==> src/rtl/spi_cfg_arbiter.sv <==
// spi_cfg_arbiter: gives the SPI transaction path and the internal master shared
// access to the configuration/status register bank. SPI requests wait in a small
// FIFO because the SPI side cannot stall; the internal master uses valid/ready.
// Each access takes three cycles (grant, bank strobe, response capture), and
// requests that are both pending are served in strict alternation.
module spi_cfg_arbiter #(
  parameter int NUM_REGS       = 60,
  parameter int WR_LO          = 1,
  parameter int WR_HI          = 3,
  parameter int SPI_FIFO_DEPTH = 2
) (
  input  logic       iclk,
  input  logic       rstn,
  input  logic       spi_req_valid,
  input  logic       spi_req_we,
  input  logic [7:0] spi_req_addr,
  input  logic [7:0] spi_req_data,
  output logic       spi_rsp_valid,
  output logic [7:0] spi_rsp_data,
  output logic       spi_rsp_err,
  output logic       spi_ovf,
  input  logic       ovf_clr,
  input  logic       int_req_valid,
  output logic       int_req_ready,
  input  logic       int_req_we,
  input  logic [7:0] int_req_addr,
  input  logic [7:0] int_req_data,
  output logic       int_rsp_valid,
  output logic [7:0] int_rsp_data,
  output logic       int_rsp_err,
  output logic [7:0] reg_addr,
  output logic       reg_wr_en,
  output logic [7:0] reg_wr_data,
  output logic       reg_rd_en,
  input  logic [7:0] reg_rd_data
);

  localparam int AW = $clog2(SPI_FIFO_DEPTH);

  typedef enum logic [1:0] {IDLE, EXEC, CAPT} state_t;

  state_t      state, state_nxt;

  logic [16:0] fifo_mem [SPI_FIFO_DEPTH];
  logic [AW:0] wr_ptr, rd_ptr;
  logic        fifo_empty, fifo_full, fifo_push, fifo_pop, ovf_set;
  logic [16:0] fifo_head;

  logic        last_int;
  logic        grant_spi, grant_int, grant;
  logic        sel_we, sel_err;
  logic [7:0]  sel_addr, sel_data;

  logic        lat_int, lat_we, lat_err;
  logic [7:0]  lat_data;
  logic [7:0]  rsp_value;

  // Map legality: writes only inside [WR_LO, WR_HI]; reads anywhere except the
  // reserved address 0 and beyond the decoded range. No upper-bit aliasing.
  function automatic logic access_err(input logic we, input logic [7:0] addr);
    if (we)
      return ({1'b0, addr} < 9'(WR_LO)) || ({1'b0, addr} > 9'(WR_HI));
    else
      return (addr == 8'd0) || ({1'b0, addr} >= 9'(NUM_REGS));
  endfunction

  // Writes echo their data whether or not they were legal; bad reads return 0.
  function automatic logic [7:0] resp_data(input logic we, input logic err,
                                           input logic [7:0] wdata,
                                           input logic [7:0] rdata);
    if (we)       return wdata;
    else if (err) return 8'd0;
    else          return rdata;
  endfunction

  assign fifo_empty = (wr_ptr == rd_ptr);
  assign fifo_full  = (wr_ptr[AW] != rd_ptr[AW]) &&
                      (wr_ptr[AW-1:0] == rd_ptr[AW-1:0]);
  assign fifo_head  = fifo_mem[rd_ptr[AW-1:0]];

  // Next-state and round-robin grant; the loser of the last tie wins the next.
  always_comb begin
    state_nxt = state;
    grant_spi = 1'b0;
    grant_int = 1'b0;
    case (state)
      IDLE: begin
        grant_spi = !fifo_empty && (!int_req_valid || last_int);
        grant_int = int_req_valid && (fifo_empty || !last_int);
        if (grant_spi || grant_int) state_nxt = EXEC;
      end
      EXEC:    state_nxt = CAPT;
      CAPT:    state_nxt = IDLE;
      default: state_nxt = IDLE;
    endcase
  end

  assign grant         = grant_spi || grant_int;
  assign int_req_ready = grant_int;
  assign sel_we        = grant_spi ? fifo_head[16]    : int_req_we;
  assign sel_addr      = grant_spi ? fifo_head[15:8]  : int_req_addr;
  assign sel_data      = grant_spi ? fifo_head[7:0]   : int_req_data;
  assign sel_err       = access_err(sel_we, sel_addr);

  // A full FIFO still accepts a push when the head leaves in the same cycle.
  assign fifo_pop  = grant_spi;
  assign fifo_push = spi_req_valid && (!fifo_full || fifo_pop);
  assign ovf_set   = spi_req_valid && fifo_full && !fifo_pop;
  assign rsp_value = resp_data(lat_we, lat_err, lat_data, reg_rd_data);

  // FSM state register.
  always_ff @(posedge iclk or negedge rstn) begin
    if (!rstn) state <= IDLE;
    else       state <= state_nxt;
  end

  // FIFO storage and the latched access; only meaningful behind valid state.
  always_ff @(posedge iclk) begin
    if (fifo_push) fifo_mem[wr_ptr[AW-1:0]] <= {spi_req_we, spi_req_addr, spi_req_data};
    if (grant) begin
      lat_int  <= grant_int;
      lat_we   <= sel_we;
      lat_data <= sel_data;
      lat_err  <= sel_err;
    end
  end

  // FIFO pointers, RR pointer and sticky overflow flag.
  always_ff @(posedge iclk or negedge rstn) begin
    if (!rstn) begin
      wr_ptr   <= '0;
      rd_ptr   <= '0;
      last_int <= 1'b1;
      spi_ovf  <= 1'b0;
    end else begin
      if (fifo_push) wr_ptr <= wr_ptr + (AW+1)'(1);
      if (fifo_pop)  rd_ptr <= rd_ptr + (AW+1)'(1);
      if (grant_spi) last_int <= 1'b0;
      if (grant_int) last_int <= 1'b1;
      if (ovf_set)      spi_ovf <= 1'b1;
      else if (ovf_clr) spi_ovf <= 1'b0;
    end
  end

  // Bank strobes on grant, response pulse to the issuing side on capture.
  always_ff @(posedge iclk or negedge rstn) begin
    if (!rstn) begin
      reg_addr      <= 8'd0;
      reg_wr_data   <= 8'd0;
      reg_wr_en     <= 1'b0;
      reg_rd_en     <= 1'b0;
      spi_rsp_valid <= 1'b0;
      spi_rsp_data  <= 8'd0;
      spi_rsp_err   <= 1'b0;
      int_rsp_valid <= 1'b0;
      int_rsp_data  <= 8'd0;
      int_rsp_err   <= 1'b0;
    end else begin
      reg_wr_en     <= 1'b0;
      reg_rd_en     <= 1'b0;
      spi_rsp_valid <= 1'b0;
      int_rsp_valid <= 1'b0;
      if (grant) begin
        reg_addr    <= sel_addr;
        reg_wr_data <= sel_data;
        reg_wr_en   <= sel_we && !sel_err;
        reg_rd_en   <= !sel_we && !sel_err;
      end
      if (state == CAPT) begin
        if (lat_int) begin
          int_rsp_valid <= 1'b1;
          int_rsp_data  <= rsp_value;
          int_rsp_err   <= lat_err;
        end else begin
          spi_rsp_valid <= 1'b1;
          spi_rsp_data  <= rsp_value;
          spi_rsp_err   <= lat_err;
        end
      end
    end
  end

endmodule

==> config.mk <==
export PLATFORM = asap7
export DESIGN_NAME = spi_cfg_arbiter
export DESIGN_NICKNAME = d
export VERILOG_FILES = /design/src/rtl/spi_cfg_arbiter.sv
export SDC_FILE = /design/constraint.sdc
export NUM_CORES = 1
export LEC_CHECK = 0
export ABC_AREA = 1
export BUFFER_PORTS_ARGS = -buffer_cell BUFx2_ASAP7_75t_R
export CAP_MARGIN = 0
export CORE_MARGIN = 0.75
export CORE_UTILIZATION = 61
export CORNER = TC
export CTS_CLUSTER_SIZE = 20
export DETAILED_ROUTE_END_ITERATION = 10
export PLACE_DENSITY_LB_ADDON = 0.3
export SETUP_SLACK_MARGIN = 30.0
export SYNTH_ARGS = -nofsm -noshare
export SYNTH_HDL_FRONTEND = slang
export SYNTH_SLANG_ARGS = --single-unit
==> constraint.sdc <==
# times in ps, capacitances in fF
create_clock -name iclk -period 548 [get_ports iclk]
set_input_delay 27.4 -clock iclk [delete_from_list [all_inputs] [get_ports iclk]]
set_output_delay 27.4 -clock iclk [all_outputs]
set_load 2 [all_outputs]
==> asap7_excerpts/config.mk <==
# Excerpt of asap7/config.mk
# A value set with ?= is a default, which the design's own settings replace.
export DONT_USE_CELLS          = *x1p*_ASAP7* *xp*_ASAP7*
export DONT_USE_CELLS          += SDF* ICG*
export IO_PLACER_H             ?= M4
export IO_PLACER_V             ?= M5
export MIN_ROUTING_LAYER       ?= M2
export MIN_CLK_ROUTING_LAYER   ?= M4
export MAX_ROUTING_LAYER       ?= M7
==> asap7_excerpts/tech.lef <==
# Excerpt of asap7/lef/asap7_tech_1x_201209.lef
LAYER M1
  TYPE ROUTING ;
  DIRECTION VERTICAL ;
  PITCH 0.036 ;
  WIDTH 0.018 ;
END M1
LAYER M2
  TYPE ROUTING ;
  DIRECTION HORIZONTAL ;
  WIDTH 0.018 ;
  PITCH 0.045 0.036 ;
END M2
LAYER M3
  TYPE ROUTING ;
  DIRECTION VERTICAL ;
  PITCH 0.036 ;
  WIDTH 0.018 ;
END M3
LAYER M4
  TYPE ROUTING ;
  DIRECTION HORIZONTAL ;
  PITCH 0.048 ;
  WIDTH 0.024 ;
END M4
LAYER M5
  TYPE ROUTING ;
  DIRECTION VERTICAL ;
  PITCH 0.048 ;
  WIDTH 0.024 ;
END M5
LAYER M6
  TYPE ROUTING ;
  DIRECTION HORIZONTAL ;
  PITCH 0.064 ;
  WIDTH 0.032 ;
END M6
LAYER M7
  TYPE ROUTING ;
  DIRECTION VERTICAL ;
  PITCH 0.064 ;
  WIDTH 0.032 ;
  TYPE ROUTING ;
  DIRECTION VERTICAL ;
END M7
# Excerpt of asap7/lef/asap7sc7p5t_28_R_1x_220121a.lef
SITE asap7sc7p5t
  CLASS CORE ;
  SIZE 0.054 BY 0.270 ;
END asap7sc7p5t
==> asap7_excerpts/setRC.tcl <==
# Excerpt of asap7/setRC.tcl
# kohm/um and fF/um, for estimates until the routed wires are extracted.
set_layer_rc -layer M2 -resistance 4.62311E-02 -capacitance 1.84542E-01
set_layer_rc -layer M3 -resistance 3.63251E-02 -capacitance 1.53955E-01
set_layer_rc -layer M4 -resistance 2.03083E-02 -capacitance 1.89434E-01
set_layer_rc -layer M5 -resistance 1.93005E-02 -capacitance 1.71593E-01
set_layer_rc -layer M6 -resistance 1.18619E-02 -capacitance 1.76146E-01
set_layer_rc -layer M7 -resistance 1.25311E-02 -capacitance 1.47030E-01
set_wire_rc -signal -resistance 3.23151E-02 -capacitance 1.73323E-01
set_wire_rc -clock -resistance 5.13971E-02 -capacitance 1.44549E-01
==> asap7_excerpts/cells.lib <==
/* Parts of the Liberty data used for synthesis and timing (excerpt, values as in the source).
   Cells: for some kinds of gate, the type with the most instances after synthesis. It also covers
   part of the worst setup path after layout. Some of that path's arcs have their delay table, in
   full. Where several tables fit an arc's edges, the slowest sets its delay; tables that set no
   delay on this path are left out. The other tables are samples, cut to their first index points.
   Units and nominal conditions, the same in each file, are given once. Other cells, attributes and
   tables are omitted. */
/* asap7/lib/NLDM/asap7sc7p5t_AO_RVT_TT_nldm_211120.lib.gz */
library (asap7sc7p5t_AO_RVT_TT_nldm_211120) {
  delay_model : table_lookup;
  capacitive_load_unit (1,ff);
  leakage_power_unit : "1pW";
  time_unit : "1ps";
  voltage_unit : "1V";
  input_threshold_pct_fall : 50;
  input_threshold_pct_rise : 50;
  nom_temperature : 25;
  nom_voltage : 0.7;
  output_threshold_pct_fall : 50;
  output_threshold_pct_rise : 50;
  slew_lower_threshold_pct_fall : 10;
  slew_lower_threshold_pct_rise : 10;
  slew_upper_threshold_pct_fall : 90;
  slew_upper_threshold_pct_rise : 90;
  operating_conditions (PVT_0P7V_25C) {
    process : 1;
    temperature : 25;
    voltage : 0.7;
  }
  power_lut_template (power_template_7x7_x1) {
    variable_1 : input_transition_time;
    variable_2 : total_output_net_capacitance;
  }
  cell (AO21x1_ASAP7_75t_R) {
    area : 0.08748;
    leakage_power () {
      value : 121.333;
    }
    pin (Y) {
      direction : output;
      function : "(A1 * A2) + (B)";
      internal_power () {
        related_pin : "B";
        when : "(!A1 * !A2)";
        rise_power (power_template_7x7_x1) {
          index_1 ("5, 10");
          index_2 ("0.72, 1.44, 2.88");
          values ( \
            "0.101072, 0.105126, 0.108445", \
            "0.096912, 0.100737, 0.104178" \
          );
        }
      }
    }
    pin (A1) {
      direction : input;
      capacitance : 0.556025;
    }
    pin (A2) {
      direction : input;
      capacitance : 0.57002;
    }
    pin (B) {
      direction : input;
      capacitance : 0.570737;
    }
  }
}
/* asap7/lib/NLDM/asap7sc7p5t_INVBUF_RVT_TT_nldm_220122.lib.gz */
library (asap7sc7p5t_INVBUF_RVT_TT_nldm_211120) {
  cell (INVx1_ASAP7_75t_R) {
    area : 0.04374;
    leakage_power () {
      value : 51.1588;
    }
    pin (Y) {
      direction : output;
      function : "!A";
    }
    pin (A) {
      direction : input;
      capacitance : 0.619928;
    }
  }
}
/* asap7/lib/NLDM/asap7sc7p5t_OA_RVT_TT_nldm_211120.lib.gz */
library (asap7sc7p5t_OA_RVT_TT_nldm_211120) {
  lu_table_template (delay_template_7x7_x1) {
    variable_1 : input_net_transition;
    variable_2 : total_output_net_capacitance;
  }
  cell (OAI21x1_ASAP7_75t_R) {
    area : 0.11664;
    pin (Y) {
      direction : output;
      function : "(!A1 * !A2) + (!B)";
      timing () {
        related_pin : "B";
        timing_sense : negative_unate;
        timing_type : combinational;
        when : "(!A1 * A2)";
        cell_rise (delay_template_7x7_x1) {
          index_1 ("5, 10, 20, 40, 80, 160, 320");
          index_2 ("0.72, 1.44, 2.88, 5.76, 11.52, 23.04, 46.08");
          values ( \
            "5.88369, 7.38164, 10.3578, 16.1743, 27.6714, 50.6539, 96.2304", \
            "7.60253, 9.22537, 12.1412, 17.976, 29.5605, 52.441, 97.9558", \
            "10.0604, 12.2765, 15.8883, 21.7398, 33.3176, 56.1454, 101.611", \
            "13.3827, 16.5399, 21.5145, 29.0774, 40.9278, 63.4128, 109.339", \
            "17.9001, 22.2885, 29.1687, 39.7426, 55.1024, 79.0053, 123.973", \
            "23.9921, 30.0369, 39.4875, 54.3169, 75.889, 107.361, 154.853", \
            "32.6278, 40.5544, 53.4187, 73.6242, 103.975, 147.918, 211.22" \
          );
        }
      }
    }
    pin (A1) {
      direction : input;
      capacitance : 1.1124;
    }
    pin (A2) {
      direction : input;
      capacitance : 0.952497;
    }
    pin (B) {
      direction : input;
      capacitance : 1.25069;
    }
  }
}
/* asap7/lib/NLDM/asap7sc7p5t_SEQ_RVT_TT_nldm_220123.lib */
library (asap7sc7p5t_SEQ_RVT_TT_nldm_220123) {
  lu_table_template (delay_template_7x7) {
    variable_1 : input_net_transition;
    variable_2 : total_output_net_capacitance;
  }
  cell (DFFASRHQNx1_ASAP7_75t_R) {
    area : 0.37908;
    pin (QN) {
      direction : output;
      function : "IQN";
      timing () {
        related_pin : "CLK";
        timing_sense : non_unate;
        timing_type : rising_edge;
        cell_fall (delay_template_7x7) {
          index_1 ("5, 10, 20, 40, 80, 160, 320");
          index_2 ("0.72, 1.44, 2.88, 5.76, 11.52, 23.04, 46.08");
          values ( \
            "52.3163, 58.133, 67.2161, 80.6453, 102.26, 141.037, 216.121", \
            "54.0278, 59.8579, 68.9454, 82.3745, 103.994, 142.767, 217.848", \
            "57.3852, 63.2169, 72.3062, 85.7377, 107.359, 146.133, 221.215", \
            "63.0432, 68.8819, 77.9739, 91.4094, 113.046, 151.79, 226.828", \
            "71.2421, 77.1001, 86.1947, 99.6339, 121.274, 160.028, 235.072", \
            "82.509, 88.3227, 97.4044, 110.844, 132.466, 171.227, 246.26", \
            "97.6352, 103.419, 112.47, 125.896, 147.549, 186.348, 261.403" \
          );
        }
      }
    }
    pin (CLK) {
      direction : input;
      capacitance : 0.462899;
    }
    pin (D) {
      direction : input;
      capacitance : 0.561679;
    }
    pin (RESETN) {
      direction : input;
      capacitance : 0.73979;
    }
    pin (SETN) {
      direction : input;
      capacitance : 1.07945;
    }
    ff (IQN,IQNN) {
      clear : "!SETN";
      clocked_on : "CLK";
      next_state : "!D";
      preset : "!RESETN";
    }
  }
}
/* asap7/lib/NLDM/asap7sc7p5t_SIMPLE_RVT_TT_nldm_211120.lib.gz */
library (asap7sc7p5t_SIMPLE_RVT_TT_nldm_211120) {
  power_lut_template (power_template_7x7_x1) {
    variable_1 : input_transition_time;
    variable_2 : total_output_net_capacitance;
  }
  cell (NOR2x1_ASAP7_75t_R) {
    area : 0.08748;
    leakage_power () {
      value : 82.0628;
    }
    pin (Y) {
      direction : output;
      function : "(!A * !B)";
      internal_power () {
        related_pin : "B";
        rise_power (power_template_7x7_x1) {
          index_1 ("5, 10, 20");
          index_2 ("0.72, 1.44");
          values ( \
            "0.228081, 0.232551", \
            "0.22085, 0.227728", \
            "0.215885, 0.21955" \
          );
        }
      }
    }
    pin (A) {
      direction : input;
      capacitance : 1.00136;
    }
    pin (B) {
      direction : input;
      capacitance : 1.01718;
    }
  }
}
# Use of the excerpt's cells after synthesis
[synth_cell_usage]
columns = ["lib_cell", "count", "total_area_um2"]
rows = [
  ["INVx1", 76, 3.324],
  ["AO21x1", 74, 6.474],
  ["NOR2x1", 69, 6.036],
  ["DFFASRHQNx1", 46, 17.438],
  ["OAI21x1", 39, 4.549],
  ["other types (25)", 157, 25.165],
  ["all cells", 461, 62.986],
]

# Slew, load and delay along the final worst setup path
# With extracted wires. A load is pins plus wire; the timer also models wire resistance, so a delay can differ from the table's value at that load.
[layout_launch]
kind = "reg-to-reg"
launch_clock_arrival_ps = 67.5
[layout_arcs]
columns = ["lib_cell", "arc", "edge_in_out", "wire_delay_in_ps", "in_slew_ps", "load_cap_fF", "cell_delay_ps"]
rows = [
  ["DFFASRHQNx1", "CLK->QN", "rise->fall", 0.0, 41.6, 1.25, 67.6],
  ["BUFx6f", "A->Y", "fall->fall", 0.1, 25.8, 33.63, 37.8],
  ["XNOR2x1", "A->Y", "fall->fall", 3.7, 49.9, 1.93, 33.5],
  ["NAND2x2", "A->Y", "fall->rise", 0.1, 24.4, 9.97, 34.3],
  ["OAI21x1", "A2->Y", "rise->fall", 0.7, 53.1, 10.09, 45.4],
  ["INVx2", "A->Y", "fall->rise", 1.3, 73.8, 29.09, 83.3],
  ["OA21x2", "B->Y", "rise->rise", 9.3, 146.7, 1.33, 42.2],
  ["OAI21x1", "B->Y", "rise->fall", 0.1, 14.5, 3.03, 17.9],
  ["OAI21x1", "B->Y", "fall->rise", 0.3, 31.7, 0.92, 12.7],
]
[layout_path_end]
t_arrival_ps = 458.0
t_required_ps = 596.4
setup_slack_ps = 138.4

==> impl_metrics.csv <==
group,metric,value,unit
die,floorplan.die_area,136,µm²
die,ioPinCount,87,
placed_design,post-dp-hpwl,761,µm
finish,multi_input_comb_area,26.7,µm²
die,die_height,11.7,µm
status,outcome,"complete, no violations",
hold_path,hp-class,"in -> reg",
clocking,postCtsResizedCells,0,
clocking,tritoncts,"done",
finish,most-common-layout-cells,"BUFx2, INVx1, AO21x1",
die,initial_core_util,62.1,%
route,routed_wirelength,1.07,mm
timing,fin_tns_setup,0,ps
die,floorplan.rows,37,
finish,flow.area_growth_from_synthesis,24.0,%
global_route,grt_start_max_net_pins,47,
hold_path,holdCritStartpoint,"reg_rd_data[2]",
finish,final_nets,699,
worst_setup_path,cpPeakStageDelay,83,ps
synth,number_of_flip_flops_and_latches_in_the_synthesized_netlist,91,
route,drc,0,
timing,maxSlewHeadroom,37.1,%
worst_setup_path,worst_ep_arrival_time,458,ps
clocking,cts_clk_pin_slew_worst_paths,44,ps
timing,max_freq,2440,MHz
finish,sequential_cell_area,30.6,µm²
route,average_via_count_per_standard_cell,5.94,
placed_design,place.port_buffers,86,
synth,yosys_warnings,1,
finish,final_core_utilization,77.0,%
timing,finalCritPeriodShare,74.7,%
timing,setup_repair_after_global_routing_missed_its_margin,"no",
worst_setup_path,worstSetupPathType,"reg -> reg",
synth,post_synth_num_cell_types,30,
global_route,global_route.usage.total,10.2,%
worst_setup_path,cp-start-kind,"flip-flop",
synth,synth_seq_area_share,48.5,%
worst_setup_path,worstPathRequired,596,ps
finish,fraction_of_final_layout_cells_with_drive_strength_greater_than_1,32.4,%
route,drt_iter0_drc,55,
die,core-area,101,µm²
timing,final-max-slew-violation-count,0,
route,number_of_nets_still_failing_antenna_checks_after_routing,0,
global_route,overflow,0,
placed_design,place_congestion,0.566,
timing,layout_min_cycle_time,410,ps
clocking,post-cts-setup-buffer-count,0,
finish,fillers,500,
finish,antennaDiodeCount,0,
finish,final_common_cell,"BUFx2",
worst_setup_path,cp_max_fo,35,
worst_setup_path,beginning_of_the_critical_path,"rd_ptr[0]$_DFFE_PN0P_",
timing,setup_ws,138,ps
synth,synth.avg_cell_area,0.137,µm²
worst_setup_path,timing.critical_path.mode_cell,"OAI21x1",
worst_setup_path,cpMaxStageDelayCell,"INVx2",
timing,number_of_failing_setup_endpoints_in_the_final_timing_report,0,
synth,most_common_flop_cell_mapped_by_yosys,"DFFASRHQNx1",
clocking,cts_made_buffers,9,
pwr,lkg_pwr,53.5,nW
route,first_pass_iters,2,
placed_design,post-place-ws,149,ps
route,dr_total_vias,4339,
timing,timing.final.hold_violations,0,
pwr,power.ir.vdd_worst,6.09,mV
timing,hold-worst-slack,6.04,ps
timing,final.setup_skew,6.34,ps
pwr,power_per_cell_area,14300,mW/mm²
route,routedWlPerCell,1.46,µm
timing,slew_at_the_pin_with_the_worst_max_slew_slack,201,ps
synth,ys_async_sr_fraction,50.5,%
clocking,clk_root_buffer_cell,"BUFx2",
clocking,clk_latency,68,ps
synth,synth_area,63.0,µm²
clocking,clock_sink_count,91,
worst_setup_path,timing.critical_path.to_type,"flip-flop",
die,chipWidth,11.7,µm
worst_setup_path,cp_cell_sequence,"BUFx6f -> XNOR2x1 -> NAND2x2 -> OAI21x1 -> INVx2 -> OA21x2 -> OAI21x1 -> OAI21x1",
clocking,h-tree-depth,3,
synth,synth_cells,461,
clocking,clk_path_buf_depth,2,
flow_run,drv_cap,0,
global_route,first_global_vias,4211,
global_route,grt_first_pass_wirelength,1.82,mm
worst_setup_path,crit-reg2reg-launch,"rd_ptr[0]$_DFFE_PN0P_",
synthesized netlist by cell type (3+ instances only):
master | number | share of area [%]
BUFx3 | 5 | 0.69
AO21x1 | 74 | 10
DFFASRHQNx1 | 46 | 28
AND3x1 | 4 | 0.56
INVx1 | 76 | 5.3
NAND2x2 | 3 | 0.69
AOI21x1 | 4 | 0.74
NOR2x1 | 69 | 9.6
XOR2x2 | 3 | 0.76
AOI22x1 | 8 | 1.9
OAI21x1 | 39 | 7.2
BUFx6f | 3 | 0.69
NAND2x1 | 19 | 2.6
AND2x2 | 12 | 1.7
DFFHQNx1 | 45 | 21
NAND3x1 | 7 | 1.8
BUFx2 | 14 | 1.6
OA21x2 | 12 | 1.9
through the flow:
stage          power (W)  instances  instance area, µm²
6_report         0.00112        731                78.1
5_1_grt          0.00117        731                78.1
4_1_cts          0.00112        731                78.1
3_5_place_dp     0.00102        645                71.6
3_3_place_gp     0.00101        645                71.6
2_1_floorplan   0.000951        506                65.0
critical path: cells and delay by family (launching register included):
kind	cells	cell delay (ps)
AO/OA/AOI/OAI	4	118
XOR/XNOR	1	34
flip-flops	1	68
AND/OR/NAND/NOR	1	34
buffers and inverters	2	121
what timing repair did:
action	CTS	global route
endpoints found under the hold margin	119	0
setup endpoints to repair	0	0
hold buffers	70	0
cells by family (layout without fill, tap and decap cells):
logic type,Yosys count,in the layout,synth area share (%)
XOR/XNOR,7,7,1.85
AO/OA/AOI/OAI,139,139,22.5
buffers and inverters,104,255,9.07
flip-flops,91,91,48.5
AND/OR/NAND/NOR,119,119,18.0
other,1,46,0.0694
where the power goes:
group	total, W	leakage, nW	switching (W)	internal, W
clock	0.0000992	1.53	0.0000641	0.0000351
sequential	0.000409	17.9	0.0000626	0.000346
combinational	0.000611	34.1	0.000353	0.000258
total	0.00112	53.5	0.000480	0.000639
routing by layer:
layer / vias to the layer above / GRT usage [%] / wire [µm]
M1: 1776 / - / -
M2: 2272 / 22.7 / 383
M3: 227 / 20.7 / 530
M4: 64 / 3.02 / 105
M5: 0 / 3.80 / 50
M6: 0 / 0 / 0
M7: - / 0 / 0
path summary, 6_finish.rpt:
check,end,slack (ps),cells after the start
max,reg_wr_data[6]$_DFFE_PN0P_,138,8
min,spi_rsp_data[2]$_DFFE_PN0P_,6,5
max reg2reg,reg_wr_data[6]$_DFFE_PN0P_,138,8
min reg2reg,lat_data[1]$_DFFE_PP_,50,1
max in group asynchronous,last_int$_DFFE_PN1P_,450,2
min in group asynchronous,spi_rsp_data[5]$_DFFE_PN0P_,6,2
layout make-up:
class | instances | area share, %
inverter | 80 | 4.59
multi-input combinational | 265 | 34.1
tie | 46 | 2.58
tap | 74 | 2.76
timing repair buffer | 159 | 15.0
clock buffer | 13 | 1.49
clock inverter | 3 | 0.317
sequential | 91 | 39.1
sequential cells by signal, indices dropped and copies added (netlist names), 2 cells and up:
register      flops
int_rsp_data      8
state             2
fifo_mem         34
spi_rsp_data      8
wr_ptr            2
reg_addr          8
reg_wr_data       8
rd_ptr            2
lat_data          8
(Power assumes the default switching activity.)
